File: config.mk
export PLATFORM = asap7
export DESIGN_NAME = bcd_display_mux
export DESIGN_NICKNAME = d
export VERILOG_FILES = /design/src/rtl/bcd_disp_pkg.sv /design/src/rtl/seg7_decode.sv /design/src/rtl/bcd_display_mux.sv
export SDC_FILE = /design/constraint.sdc
export NUM_CORES = 1
export LEC_CHECK = 0
export ABC_AREA = 1
export BUFFER_PORTS_ARGS = -buffer_cell BUFx2_ASAP7_75t_R
export CAP_MARGIN = 20
export CORE_AREA = 1 1 9.4 9.6
export CORNER = BC
export DETAILED_ROUTE_END_ITERATION = 6
export DIE_AREA = 0 0 10.4 10.6
export PLACE_DENSITY = 0.78
export SKIP_CTS_REPAIR_TIMING = 1
export SLEW_MARGIN = 10
export SYNTH_ARGS = -nofsm -noshare
export SYNTH_HDL_FRONTEND = slang
export SYNTH_SLANG_ARGS = --single-unit
File: constraint.sdc
# times in ps, capacitances in fF
create_clock -name clk -period 200 [get_ports clk]
set_input_delay 10 -clock clk [delete_from_list [all_inputs] [get_ports clk]]
set_output_delay 10 -clock clk [all_outputs]
set_load 0.5 [all_outputs]
File: src/rtl/bcd_disp_pkg.sv
// Shared constants and types for the four-digit BCD seven-segment display.
// Segment patterns are active-low and ordered {g,f,e,d,c,b,a}.
package bcd_disp_pkg;

  localparam int NUM_DIGITS = 4;

  localparam logic [6:0] SEG_0     = 7'b1000000;
  localparam logic [6:0] SEG_1     = 7'b1111001;
  localparam logic [6:0] SEG_2     = 7'b0100100;
  localparam logic [6:0] SEG_3     = 7'b0110000;
  localparam logic [6:0] SEG_4     = 7'b0011001;
  localparam logic [6:0] SEG_5     = 7'b0010010;
  localparam logic [6:0] SEG_6     = 7'b0000010;
  localparam logic [6:0] SEG_7     = 7'b1111000;
  localparam logic [6:0] SEG_8     = 7'b0000000;
  localparam logic [6:0] SEG_9     = 7'b0010000;
  localparam logic [6:0] SEG_DASH  = 7'b0111111;
  localparam logic [6:0] SEG_BLANK = 7'b1111111;

  localparam logic [NUM_DIGITS-1:0] AN_OFF = 4'b1111;

  // Scan position, units first; the encoding matches the nibble index in bcd.
  typedef enum logic [1:0] {
    DIG_UNITS     = 2'd0,
    DIG_TENS      = 2'd1,
    DIG_HUNDREDS  = 2'd2,
    DIG_THOUSANDS = 2'd3
  } digit_pos_e;

  // Next scan position, wrapping from thousands back to units.
  function automatic digit_pos_e nextDigit(input digit_pos_e cur);
    digit_pos_e nxt;
    nxt = DIG_UNITS;
    case (cur)
      DIG_UNITS:     nxt = DIG_TENS;
      DIG_TENS:      nxt = DIG_HUNDREDS;
      DIG_HUNDREDS:  nxt = DIG_THOUSANDS;
      DIG_THOUSANDS: nxt = DIG_UNITS;
      default:       nxt = DIG_UNITS;
    endcase
    return nxt;
  endfunction

  // Active-low one-hot anode pattern for a scan position.
  function automatic logic [NUM_DIGITS-1:0] anForDigit(input digit_pos_e pos);
    logic [NUM_DIGITS-1:0] anVal;
    anVal = AN_OFF;
    case (pos)
      DIG_UNITS:     anVal = 4'b1110;
      DIG_TENS:      anVal = 4'b1101;
      DIG_HUNDREDS:  anVal = 4'b1011;
      DIG_THOUSANDS: anVal = 4'b0111;
      default:       anVal = AN_OFF;
    endcase
    return anVal;
  endfunction

endpackage

File: src/rtl/seg7_decode.sv
// Purely combinational BCD nibble to active-low seven-segment decoder.
// Non-decimal nibbles show a dash so a corrupted upstream value is visible.
module seg7_decode
  import bcd_disp_pkg::*;
(
  input  logic [3:0] nibble_i,
  output logic [6:0] seg_o
);

  // Map each decimal digit to its pattern; anything above 9 becomes a dash.
  always_comb begin
    seg_o = SEG_DASH;
    case (nibble_i)
      4'd0:    seg_o = SEG_0;
      4'd1:    seg_o = SEG_1;
      4'd2:    seg_o = SEG_2;
      4'd3:    seg_o = SEG_3;
      4'd4:    seg_o = SEG_4;
      4'd5:    seg_o = SEG_5;
      4'd6:    seg_o = SEG_6;
      4'd7:    seg_o = SEG_7;
      4'd8:    seg_o = SEG_8;
      4'd9:    seg_o = SEG_9;
      default: seg_o = SEG_DASH;
    endcase
  end

endmodule

File: src/rtl/bcd_display_mux.sv
// Time-multiplexed driver for a four-digit common-anode seven-segment display.
// The whole BCD word is captured at once so a scan never mixes old and new
// digits, and an/seg are registered so they change cleanly on clock edges.
module bcd_display_mux
  import bcd_disp_pkg::*;
#(
  parameter int REFRESH_DIV = 100000
) (
  input  logic                    clk,
  input  logic                    reset,
  input  logic [4*NUM_DIGITS-1:0] bcd,
  input  logic                    bcd_valid,
  input  logic                    blank_lz,
  output logic [NUM_DIGITS-1:0]   an,
  output logic [6:0]              seg,
  output logic                    dp
);

  localparam int CNT_W = (REFRESH_DIV > 2) ? $clog2(REFRESH_DIV) : 1;
  localparam logic [CNT_W-1:0] CNT_MAX = CNT_W'(REFRESH_DIV - 1);

  logic [4*NUM_DIGITS-1:0] dispReg_q, dispReg_d;
  logic [CNT_W-1:0]        refreshCnt_q, refreshCnt_d;
  digit_pos_e              digitIdx_q, digitIdx_d;
  logic [NUM_DIGITS-1:0]   an_q, an_d;
  logic [6:0]              seg_q, seg_d;

  logic [3:0] nibble3, nibble2, nibble1, nibble0;
  logic [3:0] selNibble;
  logic [6:0] decodedSeg;
  logic       blankSlot;

  assign nibble3 = dispReg_q[15:12];
  assign nibble2 = dispReg_q[11:8];
  assign nibble1 = dispReg_q[7:4];
  assign nibble0 = dispReg_q[3:0];

  // Capture the full word on a valid strobe and step the refresh counter,
  // moving to the next digit only when the counter wraps.
  always_comb begin
    dispReg_d    = dispReg_q;
    refreshCnt_d = refreshCnt_q + CNT_W'(1);
    digitIdx_d   = digitIdx_q;
    if (bcd_valid) begin
      dispReg_d = bcd;
    end
    if (refreshCnt_q == CNT_MAX) begin
      refreshCnt_d = '0;
      digitIdx_d   = nextDigit(digitIdx_q);
    end
  end

  // Pick the nibble being scanned and decide whether it is a leading zero
  // that should be dark; the units digit is always shown.
  always_comb begin
    selNibble = nibble0;
    blankSlot = 1'b0;
    case (digitIdx_q)
      DIG_UNITS: begin
        selNibble = nibble0;
        blankSlot = 1'b0;
      end
      DIG_TENS: begin
        selNibble = nibble1;
        blankSlot = blank_lz && (nibble3 == 4'd0) && (nibble2 == 4'd0) && (nibble1 == 4'd0);
      end
      DIG_HUNDREDS: begin
        selNibble = nibble2;
        blankSlot = blank_lz && (nibble3 == 4'd0) && (nibble2 == 4'd0);
      end
      DIG_THOUSANDS: begin
        selNibble = nibble3;
        blankSlot = blank_lz && (nibble3 == 4'd0);
      end
      default: begin
        selNibble = nibble0;
        blankSlot = 1'b0;
      end
    endcase
  end

  seg7_decode uDecode (
    .nibble_i (selNibble),
    .seg_o    (decodedSeg)
  );

  // Form the next anode/segment values; a blanked slot turns everything off
  // but keeps its place in the scan so the refresh rate is unaffected.
  always_comb begin
    an_d  = anForDigit(digitIdx_q);
    seg_d = decodedSeg;
    if (blankSlot) begin
      an_d  = AN_OFF;
      seg_d = SEG_BLANK;
    end
  end

  // State and output registers; reset dominates a simultaneous capture.
  always_ff @(posedge clk) begin
    if (reset) begin
      dispReg_q    <= '0;
      refreshCnt_q <= '0;
      digitIdx_q   <= DIG_UNITS;
      an_q         <= AN_OFF;
      seg_q        <= SEG_BLANK;
    end else begin
      dispReg_q    <= dispReg_d;
      refreshCnt_q <= refreshCnt_d;
      digitIdx_q   <= digitIdx_d;
      an_q         <= an_d;
      seg_q        <= seg_d;
    end
  end

  assign an  = an_q;
  assign seg = seg_q;
  assign dp  = 1'b1;

endmodule

==> summary.txt, run 1 <==
Run status
  – Status: complete, no violations

Synthesis
  – Top cells by count, synth: DFFHQNx1 (46), NOR2x1 (42), NAND2x1 (41)
  – Simple-gate portion of the synthesized area: 0.3621
  – Yosys Warn Count: 1
  – Main combinational cell family by area after synthesis: simple AND/OR/NAND/NOR gates
  – Post-synthesis sequential area ratio: 0.3348
  – Count leader, synth: DFFHQNx1
  – Synthesized Nets: 329
  – Dominant cells by area after synthesis: DFFHQNx1 (33%), NOR2x1 (9.2%), NAND2x1 (9.0%)
  – Area leader, netlist: DFFHQNx1
  – Post-Syn Instances: 309
  – Main synth FF type: DFFHQNx1
  – Adder-cell share of the synthesized area: 0
  – Post-synthesis compound-gate area fraction: 0.1656
  – Yosys top cell area share: 0.3348
  – Syn_area_per_cell: 0.1297 sq um
  – Seq cells post-synth: 46
  – XOR/XNOR Fraction of Synth Area: 0.04003
  – Synth unique cells: 28
  – Ys async rst share: 0
  – Cell Area, Synth: 40.07 sq um

Floorplan
  – Die Footprint: 110.2 sq um
  – Top Ports: 32
  – Core region area: 70.06 sq um
  – Rows: 31
  – Die Width: 10.40 um
  – Initial Util: 0.5719
  – Die span in y: 10.60 um

Critical path
  – Worst Path Required: 231 ps
  – Critical path arrival: 220 ps
  – Max Fanout on Critical Path: 11
  – CP Class: register to register
  – Worst setup EP type: register
  – Worst r2r path cells: 9
  – Worst Setup Start Kind: register

STA
  – Final hold violations: 0
  – Pins Over Slew Limit: 0
  – Post-Route Setup TNS: 0 ps
  – Unrepaired setup endpoints after global routing: no
  – Max Fclk: 5.301 GHz
  – Crit share post-route: 0.9432
  – Setup Skew: 4.527 ps
  – Min cycle time layout: 188.6 ps
  – Final Setup Violations: 0
  – Relative slew slack: 0.7451
  – Least-Margin Pin Slew: 81.58 ps

Layout
  – Register Area: 13.41 sq um
  – Ant diodes: 0
  – Area growth syn-to-layout: 15.97%
  – Final net count: 399
  – Share of layout cells above drive strength 1: 0.4053
  – Finished Layout Cells: 442
  – Design area: 46.47 sq um
  – Area of the multi-input gates: 22.74 sq um
  – Core Util, Final: 0.6633
  – FILL cells: 385

Flow run
  – Max Cap Viol: 0

Route
  – Wire length per cell: 1.360 um
  – Via density: 5.690
  – Routed vias: 2515
  – 1st-iter DRT viols: 25
  – ANT nets after route: 0
  – Drt total wl: 601 um
  – DRC: 0
  – First-pass iteration count of the detailed router: 2

Placed design
  – Port-buffer cells: 30
  – Placed inst area: 43.40 sq um
  – DP Cell Count: 400
  – DP Wirelength: 463.1 um
  – Global placement routability congestion: 0.5281

Clock network
  – TritonCTS Sinks: 46
  – Clock Pin Slew Worst Setup and Hold Paths: 31 ps
  – CTS root buf: BUFx2
  – CTS tree: built
  – Num CTS Buffers: 5
  – H-tree depth: 2
  – Clock Tree Buf Depth: 2
  – Later-pin clock latency in the skew report: 41 ps

GRT
  – First-pass GRT wire length: 979 um
  – Total GRT Usage: 0.06829
  – Grt ovf: 0
  – Vias in the first global route: 2210
  – Pin count of the biggest net entering global routing: 20

Power and ir drop
  – Peak supply drop: 4.367 mV
  – Overall power: 0.6598 mW
  – PD cells: 14200 mW/mm^2
  – Leakage: 27.90 nW

Worst hold path
  – Hold Path Class: input port to register
  – Hold Path Stages: 4
power breakdown:
| part | internal (mW) | leakage [nW] | switching [mW] |
|---|---|---|---|
| Combinational | 0.0618 | 20.3 | 0.0614 |
| Clock | 0.0497 | 0.353 | 0.112 |
| Sequential | 0.362 | 7.20 | 0.0132 |
| Total | 0.473 | 27.9 | 0.187 |
flip-flops by register name, indices dropped and copies added, names as in the netlist:
register and count:
dispReg_q 16, an 4, seg 7, refreshCnt_q 17, digitIdx_q 2
cells by family (layout without fill, tap and decap cells):
logic type / count (synthesis) / after routing
AND/OR/NAND/NOR: 135 / 135
AO/OA/AOI/OAI: 62 / 62
buffers and inverters: 55 / 126
flip-flops: 46 / 46
XOR/XNOR: 10 / 10
other: 1 / 1
critical path, stage by stage, from the launching register on:
cell	delay, ps
DFFHQNx1	43
BUFx6f	23
INVx11	11
NOR2x2	15
NAND2x1	9
NAND2x1	13
NOR2x2	16
AOI21x1	15
NOR2x2	19
NAND2x2	13
worst paths after layout:
path | endpoint | slack (ps) | start
setup / recovery | seg[5] | 11 | digitIdx_q[0]
hold / removal | digitIdx_q[1] | 2 | reset
setup reg to reg | seg[5] | 11 | digitIdx_q[0]
hold reg to reg | refreshCnt_q[0] | 54 | refreshCnt_q[0]
cells in the final DEF, fill, tap and decap left out, types with 5 or more instances in the layout:
cell      synthesis  layout
BUFx2             5      71
DFFHQNx1         46      46
NOR2x1           42      42
NAND2x1          41      41
INVx1            38      38
OA21x2           33      33
OAI21x1          14      14
NOR2x2           13      13
NOR3x1           13      13
AOI21x1          11      11
NAND3x1           9       9
BUFx3             0       7
XOR2x2            6       6
NAND2x2           5       5
metrics by stage:
stage	hold WS, ps	setup slack, ps
floorplan	4.734	19.85
global placement	23.67	16.18
global route	0.3860	1.766
finish	2.177	11.36
CTS	-22.66	11.79
detailed placement	23.64	13.31
layer usage:
layer / GRT usage / wire, um / vias to the layer above
M1: - / - / 1103
M2: 0.1614 / 255 / 1305
M3: 0.1300 / 283 / 85
M4: 0.01814 / 45 / 22
M5: 0.02348 / 17 / 0
M6: 0 / 0 / 0
M7: 0 / 0 / -
cell type report:
cell class                 count  share of cell area
sequential                    46              0.2887
tie                            1           0.0009413
timing repair buffer          73              0.1199
multi-input combinational    207              0.4895
clock inverter                 1            0.001569
tap                           62             0.03891
clock buffer                   7             0.01098
inverter                      45             0.04958
(Power assumes the default switching activity.)
==> run 2, diff against run 1 <==
--- a/config.mk
+++ b/config.mk
@@ -5,16 +5,16 @@
 export SDC_FILE = /design/constraint.sdc
 export NUM_CORES = 1
 export LEC_CHECK = 0
-export ABC_AREA = 1
 export BUFFER_PORTS_ARGS = -buffer_cell BUFx2_ASAP7_75t_R
 export CAP_MARGIN = 20
-export CORE_AREA = 1 1 9.4 9.6
+export CORE_AREA = 1 1 8.5 8.7
 export CORNER = BC
 export DETAILED_ROUTE_END_ITERATION = 6
-export DIE_AREA = 0 0 10.4 10.6
+export DIE_AREA = 0 0 9.5 9.7
 export PLACE_DENSITY = 0.78
 export SKIP_CTS_REPAIR_TIMING = 1
 export SLEW_MARGIN = 10
 export SYNTH_ARGS = -nofsm -noshare
 export SYNTH_HDL_FRONTEND = slang
 export SYNTH_SLANG_ARGS = --single-unit
+export TNS_END_PERCENT = 20
==> run 2 against run 1 <==
Net effect: worst setup slack worse by 5.8 ps; final cell count is 18% lower; global-route usage is 0.17 points lower; sequential power hardly changed; critical path depth is 3 lower; register-to-register slack worse by 6 ps; largest cell class unchanged; die area is 16% lower; synthesized area is 21% lower; combinational power is 16% lower.
==> summary.txt, run 2 <==
Synthesis
  – Cell Area, Synth: 31.70 sq um (-21%)
  – Post-Syn Instances: 230 (-26%)
  – Top cells by count, synth: DFFHQNx1 (46), NAND2x1 (31), INVx1 (24)
  – Seq cells post-synth: 46 (unchanged)
  – XOR/XNOR Fraction of Synth Area: 0.04094 (+0.0009093)
  – Simple-gate portion of the synthesized area: 0.2539 (-0.1082)
  – Main synth FF type: DFFHQNx1
  – Ys async rst share: 0 (unchanged)
  – Yosys top cell area share: 0.4232 (+0.08839)
  – Post-synthesis sequential area ratio: 0.4232 (+0.08839)
  – Main combinational cell family by area after synthesis: simple AND/OR/NAND/NOR gates
  – Adder-cell share of the synthesized area: 0 (unchanged)
  – Count leader, synth: DFFHQNx1
  – Yosys Warn Count: 1 (unchanged)
  – Post-synthesis compound-gate area fraction: 0.2148 (+0.04924)
  – Dominant cells by area after synthesis: DFFHQNx1 (42%), NAND2x1 (8.6%), OA211x2 (7.7%)
  – Synthesized Nets: 250 (-24%)
  – Area leader, netlist: DFFHQNx1
  – Syn_area_per_cell: 0.1378 sq um (+6.3%)
  – Synth unique cells: 33 (+18%)

Worst hold path
  – Hold Path Class: input port to register

GRT
  – Total GRT Usage: 0.06659 (-0.001703)
  – Vias in the first global route: 1892 (-14%)
  – Grt ovf: 0 (unchanged)
  – First-pass GRT wire length: 812 um (-17%)
  – Pin count of the biggest net entering global routing: 33 (+65%)

Critical path
  – Reg2reg start: digitIdx_q[0]
  – Reg-to-reg endpoint: seg[3]
  – CP Capture Point: seg[3]
  – Slowest cell on crit path: DFFHQNx1
  – Critical path arrival: 226 ps (+6 ps)
  – Crit-path most repeated cell: OA211x2
  – CP top delay family: compound AO/OA/AOI/OAI gates
  – CP Cell Sequence: BUFx6f -> NAND2x1 -> OA211x2 -> OR4x2 -> OA211x2 -> OAI21x1
  – CP Class: register to register
  – Slowest cell delay on critical path: 49 ps (+6 ps)
  – Max Fanout on Critical Path: 12 (+1)
  – Worst Setup SP: digitIdx_q[0]
  – Worst r2r path cells: 6 (-3)
  – Worst setup EP type: register
  – CP Buf/Inv Count: 1 (-1)
  – Worst Setup Start Kind: register
  – Critical Path Stages: 6 (-3)
  – Worst Path Required: 231 ps (about the same)
  – R2R setup slack: 6 ps (-6 ps)

Route
  – Routed vias: 2187 (-13%)
  – First-pass iteration count of the detailed router: 3 (+1)
  – Wire length on M2: 207 um (-19%)
  – WL M3: 231 um (-18%)
  – 1st-iter DRT viols: 38 (+52%)
  – Wire length per cell: 1.367 um (+0.56%)
  – DRC: 0 (unchanged)
  – Via density: 6.041 (+6.2%)
  – M4 wire length: 45 um (unchanged)
  – ANT nets after route: 0 (unchanged)
  – Drt total wl: 495 um (-18%)

Clock network
  – Num CTS Buffers: 5 (unchanged)
  – Later-pin clock latency in the skew report: 42 ps (about the same)
  – TritonCTS Sinks: 46 (unchanged)
  – H-tree depth: 2 (unchanged)
  – CTS root buf: BUFx2
  – Clock Pin Slew Worst Setup and Hold Paths: 32 ps (+2 ps)
  – CTS tree: built
  – Clock Tree Buf Depth: 2 (unchanged)

Power and ir drop
  – Comb power frac: 0.160 (-0.027)
  – Sw frac: 0.2652 (-0.01748)
  – Peak supply drop: 3.696 mV (-15%)
  – Total internal power: 0.4738 mW (+0.10%)
  – P_sw: 0.1710 mW (-8.3%)
  – PD cells: 16410 mW/mm^2 (+16%)
  – Sequential share of power: 0.579 (+0.011)
  – Clock power share: 0.260 (+0.015)
  – Leakage: 25.14 nW (-9.9%)

Run status
  – Status: complete, no violations

Layout
  – Core Util, Final: 0.6975 (+0.03420)
  – Max reg flops: 17 (unchanged)
  – Area growth syn-to-layout: 23.96%
  – Most frequent cells in the layout: BUFx2 (67), DFFHQNx1 (46), NAND2x1 (31)
  – Share of layout cells above drive strength 1: 0.4739 (+0.06859)
  – Commonest non-fill, non-tap cell in the layout: BUFx2
  – Final net count: 325 (-19%)
  – Area of the multi-input gates: 16.23 sq um (-29%)
  – Design area: 39.29 sq um (-15%)
  – Top reg by flops: refreshCnt_q
  – FILL cells: 269 (-30%)
  – Ant diodes: 0 (unchanged)
  – Register Area: 13.41 sq um (unchanged)

STA
  – Post-Route Setup TNS: 0 ps (unchanged)
  – Min cycle time layout: 194.4 ps (+5.767 ps)
  – Relative slew slack: 0.7367 (-0.008402)
  – Max Fclk: 5.144 GHz (-3.0%)
  – Least-Margin Pin Slew: 84.27 ps (+2.689 ps)
  – Setup Skew: 4.023 ps (-0.5043 ps)
  – Unrepaired setup endpoints after global routing: no
  – Crit share post-route: 0.9720 (+0.02884)
  – Final Setup Violations: 0 (unchanged)
  – Final hold violations: 0 (unchanged)
  – Worst Slack Setup Final: 5.597 ps (-5.767 ps)
  – Pins Over Slew Limit: 0 (unchanged)

Placed design
  – Dpl ws: -3.779 ps (-17.09 ps)
  – DP Wirelength: 361.4 um (-22%)
  – Port-buffer cells: 30 (unchanged)
  – Global placement routability congestion: 0.5151 (-2.5%)
  – Placed inst area: 36.26 sq um (-16%)

Flow run
  – Max Cap Viol: 0 (unchanged)

Floorplan
  – Initial Util: 0.5626 (-0.009274)
  – Top Ports: 32 (unchanged)
  – Die Footprint: 92.15 sq um (-16%)
  – Rows: 28 (-9.7%)
  – Die span in y: 9.700 um (-8.5%)
  – Core region area: 56.34 sq um (-20%)
  – Die Width: 9.500 um (-8.7%)
[run 2: cell count changes in the layout (fill, tap and decap cells not counted), sizes merged, moves of 8 or more]
cell | before | now
NOR2 | 55 | 4
OA21 | 33 | 1
OA211 | 0 | 21
INV | 46 | 26
NAND2 | 46 | 31
NOR3 | 13 | 0
OR3 | 1 | 12
AND3 | 3 | 13
AOI21 | 11 | 2
NAND3 | 9 | 0
AND2 | 4 | 12
[run 2: layer usage]
metal	global-route usage	vias up	share of wire
M1	-	940	-
M2	0.1574	1147	0.42
M3	0.1159	91	0.47
M4	0.03423	9	0.091
M5	0.02156	0	0.020
M6	0	0	0
M7	0	-	0
[run 2: power groups by stage]
stage	clock network, mW	registers [mW]	logic (mW)
after global placement	0	0.386	0.0880
after floorplan	0	0.386	0.0671
after detailed placement	0	0.387	0.0889
after global routing	0.178	0.374	0.109
after CTS	0.169	0.373	0.0890
final	0.168	0.373	0.103
[run 2: cell type report]
class                           count  share of cell area
Multi-Input combinational cell    146              0.4130
Sequential cell                    46              0.3414
Timing Repair Buffer               81              0.1603
Tap cell                           56             0.04156
Inverter                           24             0.02672
Clock buffer                        6             0.01224
Clock inverter                      2            0.003711
Tie cell                            1            0.001113
[run 2: worst min path at each step]
stage / depth (start not counted) / end / from
finish: 3 / refreshCnt_q[6] / reset
global route: 3 / refreshCnt_q[10] / reset
CTS: 2 / dispReg_q[11] / bcd[11]
detailed placement: 2 / dispReg_q[11] / bcd[11]
global placement: 2 / dispReg_q[9] / bcd[9]
floorplan: 1 / dispReg_q[10] / bcd[10]
[run 2: metrics by stage]
stage | std cells | hold WS, ps | total power [mW]
after CTS | 330 | -14.43 | 0.6313
after floorplan | 230 | 20.71 | 0.4534
after global placement | 322 | 32.08 | 0.4743
final | 362 | 0.8470 | 0.6448
after global routing | 362 | 0.6580 | 0.6611
after detailed placement | 322 | 32.21 | 0.4755
[run 2: tightest hold or removal path, stage by stage]
cell,delay (ps)
BUFx2,14
NOR2x2,17
AND3x1,15
[run 2: cell families (layout without fill, tap and decap cells)]
| kind of cell | after synthesis | count (layout) |
|---|---|---|
| compound gates | 51 | 51 |
| xor+xnor | 8 | 8 |
| buf+inv | 37 | 113 |
| flops | 46 | 46 |
| other cells | 1 | 1 |
| simple gates | 87 | 87 |
==> run 3, diff against run 2 <==
--- a/config.mk
+++ b/config.mk
@@ -11,7 +11,7 @@
 export CORNER = BC
 export DETAILED_ROUTE_END_ITERATION = 6
 export DIE_AREA = 0 0 9.5 9.7
-export PLACE_DENSITY = 0.78
+export PLACE_DENSITY = 0.9
 export SKIP_CTS_REPAIR_TIMING = 1
 export SLEW_MARGIN = 10
 export SYNTH_ARGS = -nofsm -noshare
==> run 3 against run 2 <==
Net effect: critical path depth down 1; sequential power about the same; first-iteration DRC count up 87%; sequential cell count stayed put; sequential share of layout area shrank 0.23 points; fmax shrank 0.21%; design area up 0.67%; die area stayed put; register-to-register slack is essentially flat; power grew 4.8%.
==> summary.txt, run 3 (synthesis results as in run 2) <==
Power and ir drop
  – Overall power: 0.6755 mW (+4.8%)
  – PD cells: 17080 mW/mm^2 (+4.1%)
  – Leakage: 25.18 nW (+0.14%)
  – Peak supply drop: 3.966 mV (+7.3%)

Critical path
  – Worst Setup Start Kind: register
  – Worst setup EP type: register
  – Worst r2r path cells: 5 (-1)
  – Reg2reg start: refreshCnt_q[4]
  – Worst Setup SP: refreshCnt_q[4]
  – Critical path arrival: 227 ps (+2 ps)
  – Worst Path Required: 232 ps (about the same)
  – CP Capture Point: refreshCnt_q[16]
  – R2R setup slack: 5 ps (about the same)
  – Reg-to-reg endpoint: refreshCnt_q[16]
  – CP Class: register to register
  – Max Fanout on Critical Path: 6 (-6)

Floorplan
  – Die Width: 9.500 um (unchanged)
  – Die span in y: 9.700 um (unchanged)
  – Die Footprint: 92.15 sq um (unchanged)
  – Initial Util: 0.5626 (unchanged)
  – Core region area: 56.34 sq um (unchanged)
  – Top Ports: 32 (unchanged)
  – Rows: 28 (unchanged)

Layout
  – Top reg by flops: refreshCnt_q
  – Commonest non-fill, non-tap cell in the layout: BUFx2
  – Finished Layout Cells: 364 (+0.55%)
  – Share of layout cells above drive strength 1: 0.4740 (about the same)
  – Max reg flops: 17 (unchanged)
  – Ant diodes: 0 (unchanged)
  – Area growth syn-to-layout: 24.79%
  – Final net count: 327 (+0.62%)
  – Most frequent cells in the layout: BUFx2 (68), DFFHQNx1 (46), NAND2x1 (31)

GRT
  – Grt ovf: 0 (unchanged)
  – First-pass GRT wire length: 783 um (-3.6%)
  – Pin count of the biggest net entering global routing: 33 (unchanged)
  – Vias in the first global route: 1881 (-0.58%)
  – Total GRT Usage: 0.06557 (-0.001015)

Worst hold path
  – Hold Path Class: input port to register
  – Hold Path Stages: 3 (unchanged)

Clock network
  – TritonCTS Sinks: 46 (unchanged)
  – Later-pin clock latency in the skew report: 42 ps (about the same)
  – Clock Pin Slew Worst Setup and Hold Paths: 30 ps (-2 ps)
  – H-tree depth: 2 (unchanged)
  – Num CTS Buffers: 5 (unchanged)
  – CTS root buf: BUFx2
  – Clock Tree Buf Depth: 2 (unchanged)
  – CTS tree: built

Placed design
  – Global placement routability congestion: 0.5225 (+1.4%)
  – Port-buffer cells: 30 (unchanged)
  – DP Wirelength: 367.5 um (+1.7%)
  – Dpl ws: -1.575 ps (+2.205 ps)
  – DP Cell Count: 324 (+0.62%)

STA
  – Least-Margin Pin Slew: 88.92 ps (+4.656 ps)
  – Pins Over Slew Limit: 0 (unchanged)
  – Setup Skew: 5.020 ps (+0.9969 ps)
  – Worst Slack Setup Final: 5.195 ps (-0.4023 ps)
  – Worst hold margin: 1.911 ps (+1.064 ps)
  – Crit share post-route: 0.9740 (+0.002012)
  – Final Setup Violations: 0 (unchanged)
  – Relative slew slack: 0.7221 (-0.01455)
  – Post-Route Setup TNS: 0 ps (unchanged)
  – Final hold violations: 0 (unchanged)
  – Min cycle time layout: 194.8 ps (+0.4023 ps)
  – Unrepaired setup endpoints after global routing: no
  – Max Fclk: 5.133 GHz (-0.21%)

Route
  – M4 wire length: 49 um (+8.9%)
  – Wire length on M2: 192 um (-7.2%)
  – 1st-iter DRT viols: 71 (+87%)
  – DRC: 0 (unchanged)
  – First-pass iteration count of the detailed router: 4 (+1)
  – Via density: 6.143 (+1.7%)
  – Routed vias: 2236 (+2.2%)
  – Drt total wl: 538 um (+8.7%)
  – ANT nets after route: 0 (unchanged)
  – Wire length per cell: 1.478 um (+8.1%)
  – WL M3: 278 um (+20%)

Flow run
  – Max Cap Viol: 0 (unchanged)

Run status
  – Status: complete, no violations
==> run 3: changes by cell type in the layout (fill, tap and decap cells not counted), sizes merged <==
cell,delta
BUF,+4
INV,-2
==> run 3: worst min path at each step <==
stage                      endpoint  startpoint  slack [ps]
global route        refreshCnt_q[6]       reset           2
floorplan             dispReg_q[10]     bcd[10]          21
detailed placement     dispReg_q[6]      bcd[6]          32
global placement       dispReg_q[1]      bcd[1]          32
finish              refreshCnt_q[6]       reset           2
CTS                    dispReg_q[9]      bcd[9]         -15
==> run 3: metrics by stage <==
stage	cell area, sq um	utilization
2_1_floorplan	31.70	-
3_3_place_gp	36.38	0.6457
3_5_place_dp	36.38	0.6457
4_1_cts	37.16	0.6597
5_1_grt	39.56	0.7021
6_report	39.56	0.7021
==> run 3: metal layers <==
layer,vias up,part of all wire,track usage
M1,944,-,-
M2,1167,0.36,0.1438
M3,110,0.52,0.1216
M4,15,0.091,0.03018
M5,0,0.033,0.02695
M6,0,0,0
M7,-,0,0
==> run 3: area by class of cell <==
class | count | area, sq um
fillers | 237 | 16.78
multi-input cells | 146 | 16.21
flip-flops and latches | 46 | 13.41
repair buffers | 83 | 6.415
well taps | 56 | 1.633
inverters | 24 | 1.050
clock buffers | 8 | 0.7873
tie cells | 1 | 0.04374
==> run 3: report_power, final <==
group | leakage [nW] | internal (mW) | total, mW | switching [mW]
Sequential | 7.20 | 0.361 | 0.373 | 0.0113
Clock | 0.576 | 0.0861 | 0.195 | 0.109
Combinational | 17.4 | 0.0626 | 0.108 | 0.0455
==> run 3: worst max-delay path: stages, from the launching register on <==
cell and delay (ps):
DFFHQNx1 45, OR5x1 37, OR4x2 40, OR5x1 37
XNOR2x1 13, AND2x4 15
